## config.mk

```make
export PLATFORM = ihp-sg13g2
export DESIGN_NAME = stepped_pair_counter
export DESIGN_NICKNAME = d
export VERILOG_FILES = /design/src/rtl/stepped_pair_counter.sv
export SDC_FILE = /design/constraint.sdc
export NUM_CORES = 1
export LEC_CHECK = 0
export BUFFER_PORTS_ARGS = -buffer_cell sg13g2_buf_2
export CAP_MARGIN = 30
export CELL_PAD_IN_SITES_DETAIL_PLACEMENT = 0
export CELL_PAD_IN_SITES_GLOBAL_PLACEMENT = 2
export CORE_UTILIZATION = 39
export DETAILED_ROUTE_END_ITERATION = 7
export PLACE_DENSITY = 0.87
export SETUP_SLACK_MARGIN = 0.5
export SLEW_MARGIN = 20
export SYNTH_ARGS = -nofsm -noshare
export SYNTH_HDL_FRONTEND = slang
export SYNTH_SLANG_ARGS = --single-unit
```

## constraint.sdc

```tcl
create_clock -name clk -period 2.4 [get_ports clk]
set_clock_uncertainty 0.05 [all_clocks]
set_input_delay 0.24 -clock clk [delete_from_list [all_inputs] [get_ports clk]]
set_output_delay 0.24 -clock clk [all_outputs]
set_load 0.02 [all_outputs]
```

## src/rtl/stepped_pair_counter.sv

```systemverilog
`default_nettype none
// ============================================================================
// Module   : stepped_pair_counter
// Purpose  : Two W-bit counters x and y that advance in lockstep by fixed
//            per-counter steps (up or down), with load, wrap-or-saturate
//            arithmetic, an accepted-step counter and built-in monitors
//            (linear-invariant check and forbidden-state flag).
// Ports    : clk        rising-edge clock
//            rst        asynchronous active-high reset
//            mode       00 hold, 01 step up, 10 step down, 11 load
//            load_x/y   values loaded when mode=11
//            clr_err    clears err_sticky (a coincident set wins)
//            x, y       registered counters
//            ovf        one-cycle registered pulse: wrap or blocked step
//            step_cnt   saturating count of accepted up/down steps
//            inv_ok     x/y consistent with X_INIT/Y_INIT + STEP*n
//            bad        x==BAD_X and y==BAD_Y
//            err_sticky sticky record of an invariant failure or bad state
// Revision : 1.0 - initial release
// ============================================================================
module stepped_pair_counter #(
  parameter int W        = 8,
  parameter int X_INIT   = 2,
  parameter int Y_INIT   = 0,
  parameter int X_STEP   = 2,
  parameter int Y_STEP   = 1,
  parameter int SATURATE = 0,
  parameter int BAD_X    = 4,
  parameter int BAD_Y    = 0,
  parameter int CW       = 16
) (
  input  logic          clk,
  input  logic          rst,
  input  logic [1:0]    mode,
  input  logic [W-1:0]  load_x,
  input  logic [W-1:0]  load_y,
  input  logic          clr_err,
  output logic [W-1:0]  x,
  output logic [W-1:0]  y,
  output logic          ovf,
  output logic [CW-1:0] step_cnt,
  output logic          inv_ok,
  output logic          bad,
  output logic          err_sticky
);

  // Parameters reduced to W bits; out-of-range steps simply truncate.
  localparam logic [W-1:0]  C_X_INIT  = W'(X_INIT);
  localparam logic [W-1:0]  C_Y_INIT  = W'(Y_INIT);
  localparam logic [W-1:0]  C_X_STEP  = W'(X_STEP);
  localparam logic [W-1:0]  C_Y_STEP  = W'(Y_STEP);
  localparam logic [W-1:0]  C_BAD_X   = W'(BAD_X);
  localparam logic [W-1:0]  C_BAD_Y   = W'(BAD_Y);
  localparam logic [W-1:0]  C_N_ONE   = W'(1);
  localparam logic [CW-1:0] C_CNT_ONE = CW'(1);
  localparam logic [CW-1:0] C_CNT_MAX = {CW{1'b1}};

  localparam logic [1:0] MODE_HOLD = 2'b00;
  localparam logic [1:0] MODE_UP   = 2'b01;
  localparam logic [1:0] MODE_DOWN = 2'b10;
  localparam logic [1:0] MODE_LOAD = 2'b11;

  logic [W-1:0]  x_q, x_d;
  logic [W-1:0]  y_q, y_d;
  logic [W-1:0]  n_q, n_d;
  logic [CW-1:0] cnt_q, cnt_d;
  logic          ovf_q, ovf_d;
  logic          err_q, err_d;

  // One extra bit on each side exposes carry (up) or borrow (down).
  logic [W:0] w_x_up, w_y_up, w_x_dn, w_y_dn;
  logic       w_up_carry, w_dn_borrow;
  logic [W-1:0] w_x_exp, w_y_exp;

  assign w_x_up = {1'b0, x_q} + {1'b0, C_X_STEP};
  assign w_y_up = {1'b0, y_q} + {1'b0, C_Y_STEP};
  assign w_x_dn = {1'b0, x_q} - {1'b0, C_X_STEP};
  assign w_y_dn = {1'b0, y_q} - {1'b0, C_Y_STEP};
  assign w_up_carry  = w_x_up[W] | w_y_up[W];
  assign w_dn_borrow = w_x_dn[W] | w_y_dn[W];

  // Expected position after n net steps, all arithmetic modulo 2^W.
  assign w_x_exp = C_X_INIT + C_X_STEP * n_q;
  assign w_y_exp = C_Y_INIT + C_Y_STEP * n_q;

  assign inv_ok = (x_q == w_x_exp) && (y_q == w_y_exp);
  assign bad    = (x_q == C_BAD_X) && (y_q == C_BAD_Y);

  always_comb begin
    x_d   = x_q;
    y_d   = y_q;
    n_d   = n_q;
    cnt_d = cnt_q;
    ovf_d = 1'b0;
    case (mode)
      MODE_HOLD: ;
      MODE_UP: begin
        ovf_d = w_up_carry;
        // Both counters move together or neither does (lockstep).
        if (!w_up_carry || (SATURATE == 0)) begin
          x_d = w_x_up[W-1:0];
          y_d = w_y_up[W-1:0];
          n_d = n_q + C_N_ONE;
          if (cnt_q != C_CNT_MAX) cnt_d = cnt_q + C_CNT_ONE;
        end
      end
      MODE_DOWN: begin
        ovf_d = w_dn_borrow;
        if (!w_dn_borrow || (SATURATE == 0)) begin
          x_d = w_x_dn[W-1:0];
          y_d = w_y_dn[W-1:0];
          n_d = n_q - C_N_ONE;
          if (cnt_q != C_CNT_MAX) cnt_d = cnt_q + C_CNT_ONE;
        end
      end
      MODE_LOAD: begin
        x_d = load_x;
        y_d = load_y;
      end
      default: ;
    endcase
  end

  // Monitors look at the current register values; a set beats a clear.
  always_comb begin
    err_d = err_q;
    if (clr_err) err_d = 1'b0;
    if (!inv_ok || bad) err_d = 1'b1;
  end

  always_ff @(posedge clk or posedge rst) begin
    if (rst) begin
      x_q   <= C_X_INIT;
      y_q   <= C_Y_INIT;
      n_q   <= '0;
      cnt_q <= '0;
      ovf_q <= 1'b0;
      err_q <= 1'b0;
    end else begin
      x_q   <= x_d;
      y_q   <= y_d;
      n_q   <= n_d;
      cnt_q <= cnt_d;
      ovf_q <= ovf_d;
      err_q <= err_d;
    end
  end

  assign x          = x_q;
  assign y          = y_q;
  assign ovf        = ovf_q;
  assign step_cnt   = cnt_q;
  assign err_sticky = err_q;

endmodule
`default_nettype wire
```

== Word-level counts from Yosys, hierarchy flattened ==
Cells that the tools add are included.
Operators by class
  add/sub/neg operators: 8
  eq/ne operators: 7
  multiplexer cells: 6
  bitwise logic cells: 2
  reductions and logical operators: 10
Operators by type and width (number)
  $pmux W8 S3: 2
  $add A16 B1 Y16 const B: 1
  $eq A8 B8 Y1: 2
  $ne A16 B16 Y1 const B: 1
  $pmux W8 S2: 1
  $add A8 B1 Y9 const B: 1
  $add A8 B2 Y9 const B: 1
  $sub A8 B1 Y9 const B: 1
  $sub A8 B2 Y9 const B: 1
  $add A2 B8 Y8 const A: 1
  $add A8 B1 Y8 const B: 1
  $eq A8 B3 Y1 const B: 1
  $logic_not A8 Y1: 1
  $sub A8 B1 Y8 const B: 1
  $eq A2 B2 Y1 const B: 2
  $reduce_bool A2 Y1: 2
  $reduce_bool A3 Y1: 1
  $eq A2 B1 Y1 const B: 1
  $logic_and A1 B1 Y1: 2
  $mux W1: 2
  $or A1 B1 Y1: 2
  $pmux W1 S2: 1
  $reduce_and A2 Y1: 1
  $reduce_or A2 Y1: 1
  2 further kinds: 2
Word-level totals
  bits in registers: 42
  bits of input ports: 21
  output and inout bits: 36
  logic and storage cells: 39

== Depth between registers and ports, before layout ==
Gate-level depths: netlist of run 1.
  word-level depth: 6
  mapped depth: 7
  mapped depth without buffers: 5

== Worst setup path before layout of run 1 ==
No wires, ideal clock.
  path kind: reg2out
  from: register n_q[1]
  to: output port inv_ok
  data arrival time: 1066 ps
  required time: 2110 ps
  slack: 1044 ps
  stages on the path, launching flop included: 8
  buffers on the path: 2
  path through: dfrbpq_1 -> buf_1 -> nand4_1 -> buf_1 -> nor3_1 -> o21ai_1 -> a221oi_1 -> and2_1
Between the ends
  longest elaborated chain between the ends: 3
  elaborated cells between the ends (all ways): 4
  classes of those cells: 1 x add/sub; 2 x eq/ne; 1 x reduce/logical
Ends and longest elaborated chain
  start: declaration: RTL line 65  | logic [W-1:0] n_q, n_d;
  start signal: assignment: RTL line 142  | n_q <= n_d;
  $add A2 B8 Y8: RTL line 83  | assign w_x_exp = C_X_INIT + C_X_STEP * n_q;
  $eq A8 B8 Y1: RTL line 86  | assign inv_ok = (x_q == w_x_exp) && (y_q == w_y_exp);
  $logic_and A1 B1 Y1 (*): RTL line 86
  end: declaration: RTL line 42  | output logic inv_ok,
Every way passes the cells marked *; elsewhere a longest branch is shown, timed or not.

== Worst setup path in the final report of run 1 ==
  from: register n_q[2]
  to: output port inv_ok
Same word-level chain as after synthesis.

==> reports/qor.yml, run 1 <==
root_buffer: "buf_4"
hold_class: "primary input to register"
crit_required_ns: 2.11
ys_types: 27
yosys-top-cells-area: "dfrbpq_1, o21ai_1, xnor2_1"
yosys_warnings: 1
grt_start_max_net_pins: 9
ys_seq_area_share_pct: 41.7
power_uw: 2490
r2r-end: "ovf$_DFF_PP0_"
post-route-period-util_pct: 70.8
synth_area_per_cell_um2: 14.7
synth-seq-cells: 42
area_growth_pct: 14.5
combinationalPowerShare_pct: 31.6
clk_path_buf_depth: 2
pwr-share-clk_pct: 12.7
gp_congestion: 0.502
num_io_pins: 57
fp.dieArea_um2: 21800
cts_buffers: 9
cts.sinks: 42
synth_flop_cell: "dfrbpq_1"
crit_arrival_ns: 1.41
rr_startpoint: "y[3]$_DFFE_PP0P_"
worstHoldPathCells: 2
drtPass1Iterations: 4
cp_max_fo: 7
drv_cap: 0
switchingPower_uw: 795
synth_top_area_share_pct: 41.7
cts.clk_slew.worst_paths_ns: 0.05
metal3_length_um: 4670
finalSetupTns_ns: 0
synth_area_leader_cell: "dfrbpq_1"
cp_num_buf_inv: 3
final_antenna_net_count: 0
r2r_slack_ns: 0.95
antenna-diode-count: 0
path_cells: "nand4_1 > buf_2 > buf_1 > mux2_1 > a221oi_1 > and2_1 > buf_2"
wl_metal2_um: 5690
grt-ovfl-total: 0
viasPerCell: 6.22
max_freq_ghz: 0.589
worstHoldEndpoint: "x[1]$_DFFE_PP1P_"
tightestPinTransition_ns: 0.372
fin_area_um2: 5650
synth_cells: 335
rr_worst_depth: 5
path_delay_family: "buffers and inverters"
htreeDepth: 3
finalSetupViolCount: 0
vias: 2576
port_buffers: 56
clock_latency_ns: 0.23
cpMaxStageDelayCell: "dfrbpq_1"
cts_tree: "done"
taps: 0
die_y_um: 148
hpwlAfterDp_um: 8220
status: "complete, no violations"
syn-num-nets: 356
route.detailed.drc: 0
cpPeakStageDelay_ns: 0.26
swShare_pct: 32.0
whs_ns: 0.0995
wl_metal4_um: 168
grt_pass1_vias: 2650
power_density_nw_per_um2: 440
hold_violations: 0
initial_core_util_pct: 40.3
rsz0062_at_grt: "no"
p_seq_share_pct: 55.8
vdd_drop_max_mv: 4.69
dpl_cell_area_um2: 5460
maxSlewViolCount: 0
start_kind: "register"
wl_per_cell_um: 25.4
track_usage_pct: 6.84
layout-drive-gt1-share_pct: 16.2
end_kind: "output pin"
antenna_found_initial: 0
relSlewSlack_pct: 85.2
intPower_uw: 1690
die_x_um: 148
crit_type: "register to output pin"
worst_path_most_repeated_cell: "buf_2"
cts_resized: 0
drt_iter0_markers: 155
nFillCells: 772
leakagePower_uw: 0.432
layout.nets: 431
core_um2: 12300
min_period_ns: 1.70
hp-start: "load_x[1]"
netlist_area_um2: 4940
drv_fanout: 0
fin_util_pct: 46.1
grt_pass1_wl_um: 16800
row_count: 29
drt-total-wl_um: 10500
==> worst reg2reg max path, stage by stage (launching register included) <==
cell	delay, ns
dfrbpq_1	0.28
nand4_1	0.38
nor2_1	0.20
nand4_1	0.20
a21oi_1	0.12
a21o_1	0.10
==> placed cells by master, fill, tap and decap left out, types with 5 or more instances in the layout <==
cell type   n
nand4_1    11
nand2_1    20
nand2b_1   10
buf_4       9
dfrbpq_1   42
and2_1      8
and3_1      6
nand3_1    20
xor2_1     13
nor2_1     27
a21oi_1    21
inv_1      26
xnor2_1    20
nor2b_1     5
buf_1      30
a221oi_1   11
o21ai_1    35
buf_2      57
nor3_1      9
a22oi_1     9
==> area by class of cell <==
| class | count | area (µm²) | share of cell area (%) |
|---|---|---|---|
| multi-input cells | 250 | 2590 | 45.8 |
| flip-flops and latches | 42 | 2060 | 36.4 |
| repair buffers | 87 | 735 | 13.0 |
| clock buffers | 9 | 131 | 2.31 |
| inverters | 20 | 109 | 1.93 |
| clock inverters | 6 | 32.7 | 0.578 |
==> power by group through the flow <==
| stage | clock network, µW | logic [µW] | registers, µW |
|---|---|---|---|
| floorplan | 0 | 528 | 1390 |
| global placement | 0 | 777 | 1400 |
| detailed placement | 0 | 778 | 1400 |
| CTS | 330 | 781 | 1390 |
| global route | 356 | 870 | 1410 |
| finish | 315 | 785 | 1390 |
==> how the worst max path moves through the flow <==
stage	startpoint	end	slack (ns)	cells after the start
2_1_floorplan	n_q[1]$_DFFE_PP0P_	inv_ok	1.04	7
3_3_place_gp	n_q[1]$_DFFE_PP0P_	inv_ok	0.83	6
3_5_place_dp	n_q[1]$_DFFE_PP0P_	inv_ok	0.80	6
4_1_cts	n_q[1]$_DFFE_PP0P_	inv_ok	0.53	6
5_1_grt	n_q[2]$_DFFE_PP0P_	inv_ok	0.56	7
6_report	n_q[2]$_DFFE_PP0P_	inv_ok	0.70	7
==> per-stage QoR <==
step	instances	setup WS, ns
global placement	396	0.826
CTS	411	0.530
floorplan	335	1.04
detailed placement	396	0.798
global route	414	0.562
finish	414	0.702
==> what timing repair did <==
action,4_1_cts,5_1_grt
hold buffers,0,0
setup buffers,0,3
endpoints found under the setup margin,0,1
==> per-layer routing <==
metal / up-vias / GRT usage [%] / share of wire (%)
Metal3: 43 / 10.8 / 44
Metal5: - / 0 / 0.0095
Metal2: 1170 / 17.3 / 54
Metal4: 2 / 0 / 1.6
Metal1: 1361 / - / -
==> sequential cells by signal, indices dropped and copies added (netlist names) <==
name / cells
n_q: 8
err_sticky: 1
ovf: 1
y: 8
step_cnt: 16
x: 8
==> synthesized netlist by cell type, types with 5 or more instances <==
| cell type | n |
|---|---|
| a21oi_1 | 21 |
| xor2_1 | 13 |
| buf_1 | 22 |
| nand4_1 | 11 |
| o21ai_1 | 35 |
| nor2b_1 | 5 |
| and2_1 | 8 |
| inv_1 | 20 |
| xnor2_1 | 20 |
| a221oi_1 | 11 |
| nand2b_1 | 10 |
| nand3_1 | 20 |
| a22oi_1 | 9 |
| nor2_1 | 27 |
| nor3_1 | 9 |
| dfrbpq_1 | 42 |
| nand2_1 | 20 |
| and3_1 | 6 |
==> logic make-up after synthesis <==
| group | after synthesis | synth area share, % |
|---|---|---|
| mux | 4 | 1.47 |
| simple gates | 133 | 24.7 |
| buf+inv | 43 | 5.92 |
| flops | 42 | 41.7 |
| xor+xnor | 33 | 9.70 |
| compound gates | 80 | 16.5 |
Note: power is estimated with default switching activity, not from simulation.
==> inputs of run 2 (changes only) <==
Settings changed: CORE_UTILIZATION 39 to 36, PLACE_DENSITY 0.87 to 0.81.
Clock period 2.4 ns to 1.7 ns, I/O delays scaled along.
==> run 2 against run 1 <==
- cell area rose by 13%
- combinational power rose by 90%
- critical path depth rose by 6
- non-clock buffer count rose by 57
- sequential share of layout area fell by 3.5 points
- cell count rose by 14%
- global-route usage rose by 0.20 points
- via count rose by 8.4%
- die area rose by 6.3%
- hold slack got worse by 0.069 ns
- count of clock-buffer cells in the layout did not move
- register-to-register slack got worse by 0.82 ns
- critical endpoint is now err_sticky$_DFFE_PP0P_
- largest power group unchanged
- highest routed layer is now Metal4
==> reports/qor.yml, run 2 (synthesis results as in run 1) <==
cp_max_fo: 3  # -4
hpwlAfterDp_um: 8720  # +6.1%
grt-ovfl-total: 0  # unchanged
row_count: 30  # +3.4%
grt_start_max_net_pins: 9  # unchanged
drv_fanout: 0  # unchanged
setup_ws_ns: 0.130  # -0.572 ns
dp_cells: 402  # +1.5%
layout.nets: 488  # +13%
mostFrequentLayoutCells: "buf_1, buf_2, o21ai_1, inv_1, dfrbpq_2"
drtPass1Iterations: 4  # unchanged
crit_arrival_ns: 1.63  # +0.22 ns
track_usage_pct: 7.03  # +0.20 points
cts.sinks: 42  # unchanged
finalSetupViolCount: 0  # unchanged
hold_class: "primary input to register"
port_buffers: 56  # unchanged
viasPerCell: 5.93  # -4.7%
route.detailed.drc: 0  # unchanged
tightestPinTransition_ns: 0.435  # +0.0624 ns
root_buffer: "buf_4"
die_x_um: 152  # +3.1%
drt-total-wl_um: 12300  # +16%
status: "complete, no violations"
num_io_pins: 57  # unchanged
maxSlewViolCount: 0  # unchanged
die_y_um: 152  # +3.1%
layout_commonest_cell: "buf_1"
clock_latency_ns: 0.23  # about the same
leakagePower_uw: 0.448  # +3.6%
wl_per_cell_um: 26.0  # +2.4%
cts_buffers: 9  # unchanged
core_um2: 13200  # +7.9%
power_uw: 3890  # +56%
power_density_nw_per_um2: 608  # +38%
drv_cap: 0  # unchanged
antenna_found_initial: 0  # unchanged
cts_tree: "done"
final_antenna_net_count: 0  # unchanged
drt_iter0_markers: 141  # -9.0%
vias: 2793  # +8.4%
hold_violations: 0  # unchanged
largest_reg_flops: 16  # unchanged
clk_path_buf_depth: 2  # unchanged
initial_core_util_pct: 37.3  # -2.9 points
cts.clk_slew.worst_paths_ns: 0.05  # about the same
antenna-diode-count: 0  # unchanged
rsz0062_at_grt: "yes"
max_freq_ghz: 0.637
grt_pass1_vias: 2799  # +5.6%
relSlewSlack_pct: 82.7  # -2.5 points
gp_congestion: 0.498  # -0.90%
end_kind: "register"
taps: 0  # unchanged
post-route-period-util_pct: 92.4
vdd_drop_max_mv: 9.57  # +100%
area_growth_pct: 29.4
layout-drive-gt1-share_pct: 28.2  # +12 points
min_period_ns: 1.57
crit_type: "register to register"
fin_util_pct: 48.3  # +2.2 points
pre_cts_slack_ns: 0.236  # -0.563 ns
finalSetupTns_ns: 0  # unchanged
start_kind: "register"
htreeDepth: 3  # unchanged
fp.dieArea_um2: 23100  # +6.3%
crit_required_ns: 1.76  # -0.35 ns
grt_pass1_wl_um: 18600  # +11%
stdcell_count: 471  # +14%
## run 2: worst paths after layout
kind | from | end | slack, ns | cells past startpoint
worst max register to register | n_q[1]$_DFFE_PP0P_ | err_sticky$_DFFE_PP0P_ | 0.13 | 13
worst min-delay path | load_x[1] | x[1]$_DFFE_PP1P_ | 0.03 | 2
worst max-delay path | n_q[1]$_DFFE_PP0P_ | err_sticky$_DFFE_PP0P_ | 0.13 | 13
min in group asynchronous | rst | step_cnt[10]$_DFFE_PP0P_ | 0.25 | 2
max in group asynchronous | rst | ovf$_DFF_PP0_ | 0.95 | 4
worst min register to register | n_q[7]$_DFFE_PP0P_ | n_q[7]$_DFFE_PP0P_ | 0.26 | 1
## run 2: where the power goes
part           total, µW  switching [µW]  internal (µW)
clock network        447             241            205
registers           1950             213           1740
logic               1490             793            694
total               3890            1250           2640
## run 2: worst max-delay path, cell delays in order, from the launching register on
cell	delay [ns]
dfrbpq_2	0.20
nand4_1	0.15
buf_1	0.11
nor3_1	0.10
o21ai_1	0.09
a221oi_1	0.20
buf_1	0.12
buf_1	0.07
buf_1	0.06
buf_1	0.07
buf_1	0.07
buf_1	0.06
buf_1	0.06
nand3_1	0.06
## run 2: area by class of cell
class	instances	area [µm²]
clock buffers	9	131
clock inverters	6	32.7
fillers	865	6840
inverters	20	111
multi-input cells	250	2680
flip-flops and latches	42	2100
repair buffers	144	1330
## run 2: layer usage
layer / global-route usage (%) / part of all wire, % / wire, µm
Metal2: 17.8 / 55 / 6720
Metal4: 0.0786 / 1.2 / 145
Metal3: 11.1 / 44 / 5400
Metal5: 0 / 0 / 0
## run 2: what timing repair did
item / 4_1_cts / 5_1_grt
endpoints found under the setup margin: 15 / 25
setup buffers: 27 / 27
gates resized for setup: 39 / 31
hold buffers: 0 / 0
pin swaps: 15 / 24
## run 2: per-stage QoR
step                      hold WS (ns)  cell area [µm²]
after floorplan                  0.204             4980
after global placement           0.233             5520
after detailed placement         0.247             5520
after CTS                       0.0189             6040
after global routing           0.00837             6390
final                           0.0301             6390
==> inputs of run 3 (changes only) <==
Settings changed: PLACE_DENSITY 0.81 to 0.8.
==> run 3 against run 2 <==
- first-iteration DRC count up 3.5%
- cell count down 2.8%
- clock power up 3%
- fmax up 2.8%
- non-clock buffer count down 13
- register-to-register slack better by 0.04 ns
- critical path type unchanged
- highest routed layer unchanged
==> reports/qor.yml, run 3 (synthesis results as in run 1) <==
min_period_ns: 1.53  # -0.0424 ns
row_count: 30  # unchanged
p_seq_share_pct: 51.3  # +1.1 points
crit_required_ns: 1.77  # about the same
drtPass1Iterations: 4  # unchanged
r2r_slack_ns: 0.17  # +0.04 ns
vias: 2672  # -4.3%
mostFrequentLayoutCells: "buf_2, buf_1, o21ai_1, inv_1, dfrbpq_1"
rsz0062_at_grt: "yes"
area_growth_pct: 26.8
start_kind: "register"
htreeDepth: 3  # unchanged
cts_buffers: 9  # unchanged
drv_cap: 0  # unchanged
combinationalPowerShare_pct: 36.8  # -1.5 points
power_density_nw_per_um2: 612  # +0.62%
rr_startpoint: "n_q[1]$_DFFE_PP0P_"
r2r-end: "err_sticky$_DFFE_PP0P_"
switchingPower_uw: 1230  # -1.3%
grt_pass1_wl_um: 18400  # -1.4%
end_kind: "register"
die_y_um: 152  # unchanged
pwr-share-clk_pct: 12.0  # +0.5 points
hpwlAfterDp_um: 8580  # -1.6%
hold_violations: 0  # unchanged
die_x_um: 152  # unchanged
layout.nets: 475  # -2.7%
layout_commonest_cell: "buf_2"
rr_worst_depth: 13  # unchanged
fp.dieArea_um2: 23100  # unchanged
worst_path_most_repeated_cell: "buf_1"
grt_start_max_net_pins: 9  # unchanged
wl_per_cell_um: 25.6  # -1.8%
cpPeakStageDelay_ns: 0.20  # about the same
path_delay_family: "buffers and inverters"
swShare_pct: 32.1  # +0.039 points
drv_fanout: 0  # unchanged
initial_core_util_pct: 37.3  # unchanged
ff_latch_area_um2: 2090  # -0.69%
final_antenna_net_count: 0  # unchanged
cts.sinks: 42  # unchanged
grt-ovfl-total: 0  # unchanged
cp_num_buf_inv: 8  # unchanged
antenna_found_initial: 0  # unchanged
finalSetupViolCount: 0  # unchanged
nFillCells: 836  # -3.4%
cp_max_fo: 5  # +2
antenna-diode-count: 0  # unchanged
num_io_pins: 57  # unchanged
post-route-period-util_pct: 89.9  # -2.5 points
power_uw: 3830  # -1.4%
core_um2: 13200  # unchanged
relSlewSlack_pct: 86.8  # +4.2 points
vdd_drop_max_mv: 9.62  # +0.52%
crit_type: "register to register"
max_freq_ghz: 0.655  # +2.8%
cts_tree: "done"
intPower_uw: 2600  # -1.5%
route.detailed.drc: 0  # unchanged
hold_class: "primary input to register"
largest_reg_flops: 16  # unchanged
path_cells: "nand4_1 > buf_4 > o21ai_1 > nand4_1 > a221oi_1 > buf_1 > buf_1 > buf_1 > buf_1 > buf_1 > buf_1 > buf_1 > nand3_1"
path_depth: 13  # unchanged
viasPerCell: 5.83  # -1.6%
track_usage_pct: 6.96  # -0.072 points
leakagePower_uw: 0.462  # +3.1%
crit_start: "n_q[1]$_DFFE_PP0P_"
multi_input_area_um2: 2680  # +0.14%
finalSetupTns_ns: 0  # unchanged
tightestPinTransition_ns: 0.330  # -0.104 ns
cts.clk_slew.worst_paths_ns: 0.05  # about the same
drt-total-wl_um: 11700  # -4.5%
root_buffer: "buf_4"
gp_congestion: 0.495  # -0.58%
taps: 0  # unchanged
drt_iter0_markers: 146  # +3.5%
layout-drive-gt1-share_pct: 26.9  # -1.4 points
clock_latency_ns: 0.24  # about the same
cts_hold_buf: 0  # unchanged
crit_arrival_ns: 1.60  # -0.03 ns
cpMaxStageDelayCell: "dfrbpq_2"
maxSlewViolCount: 0  # unchanged
port_buffers: 56  # unchanged
clk_path_buf_depth: 2  # unchanged
status: "complete, no violations"
grt_pass1_vias: 2773  # -0.93%
cp-endpoint: "err_sticky$_DFFE_PP0P_"
[run 3: cell types whose count changed in the layout (fill, tap and decap cells not counted)]
cell	before	now
buf_1	67	55
dfrbpq_1	18	26
dfrbpq_2	24	16
buf_2	65	66
buf_4	12	11
buf_8	9	8
inv_1	25	26
inv_2	1	0
nand2_1	18	19
nand2_2	2	1
nor3_1	6	5
nor3_2	4	5
[run 3: per-layer routing]
layer / routed length [µm] / global-route usage, %
Metal2: 6490 / 18.0
Metal4: 72 / 0
Metal5: 0 / 0
Metal3: 5150 / 10.8
[run 3: worst min path at each step]
stage / slack [ns] / endpoint / cells past startpoint / startpoint
after floorplan: 0.20 / x[1]$_DFFE_PP1P_ / 1 / load_x[1]
after global placement: 0.23 / step_cnt[10]$_DFFE_PP0P_ / 1 / step_cnt[10]$_DFFE_PP0P_
after detailed placement: 0.23 / step_cnt[10]$_DFFE_PP0P_ / 1 / step_cnt[10]$_DFFE_PP0P_
after CTS: 0.02 / x[1]$_DFFE_PP1P_ / 2 / load_x[1]
after global routing: 0.004 / x[1]$_DFFE_PP1P_ / 2 / load_x[1]
final: 0.02 / x[1]$_DFFE_PP1P_ / 2 / load_x[1]
[run 3: metrics by stage]
stage	area (µm²)	setup WS [ns]	cells	util, %	hold WS (ns)
6_report	6260	0.172	458	47.3	0.0238
3_5_place_dp	5520	0.251	402	41.7	0.233
4_1_cts	6050	0.200	445	45.7	0.0157
5_1_grt	6260	0.0189	458	47.3	0.00444
2_1_floorplan	4980	0.475	335	-	0.204
3_3_place_gp	5520	0.294	402	41.7	0.232
[run 3: layout make-up]
type / count / share of cell area, %
Multi-Input combinational cell: 250 / 42.9
Inverter: 20 / 1.74
Clock inverter: 6 / 0.522
Sequential cell: 42 / 33.3
Clock buffer: 9 / 2.09
Timing Repair Buffer: 131 / 19.4
[run 3: power by group through the flow]
stage	sequential [µW]	clock, µW	combinational, µW
6_report	1960	459	1410
5_1_grt	2000	515	1550
4_1_cts	1960	473	1300
3_5_place_dp	2000	0	1090
3_3_place_gp	2000	0	1090
2_1_floorplan	1960	0	768
[run 3: what timing repair did]
item / 4_1_cts / 5_1_grt
cloned: 0 / 0
hold endpoints to repair: 0 / 0
pin swaps: 18 / 15
setup buffers: 28 / 13
endpoints found under the setup margin: 15 / 22
gates resized for setup: 30 / 24
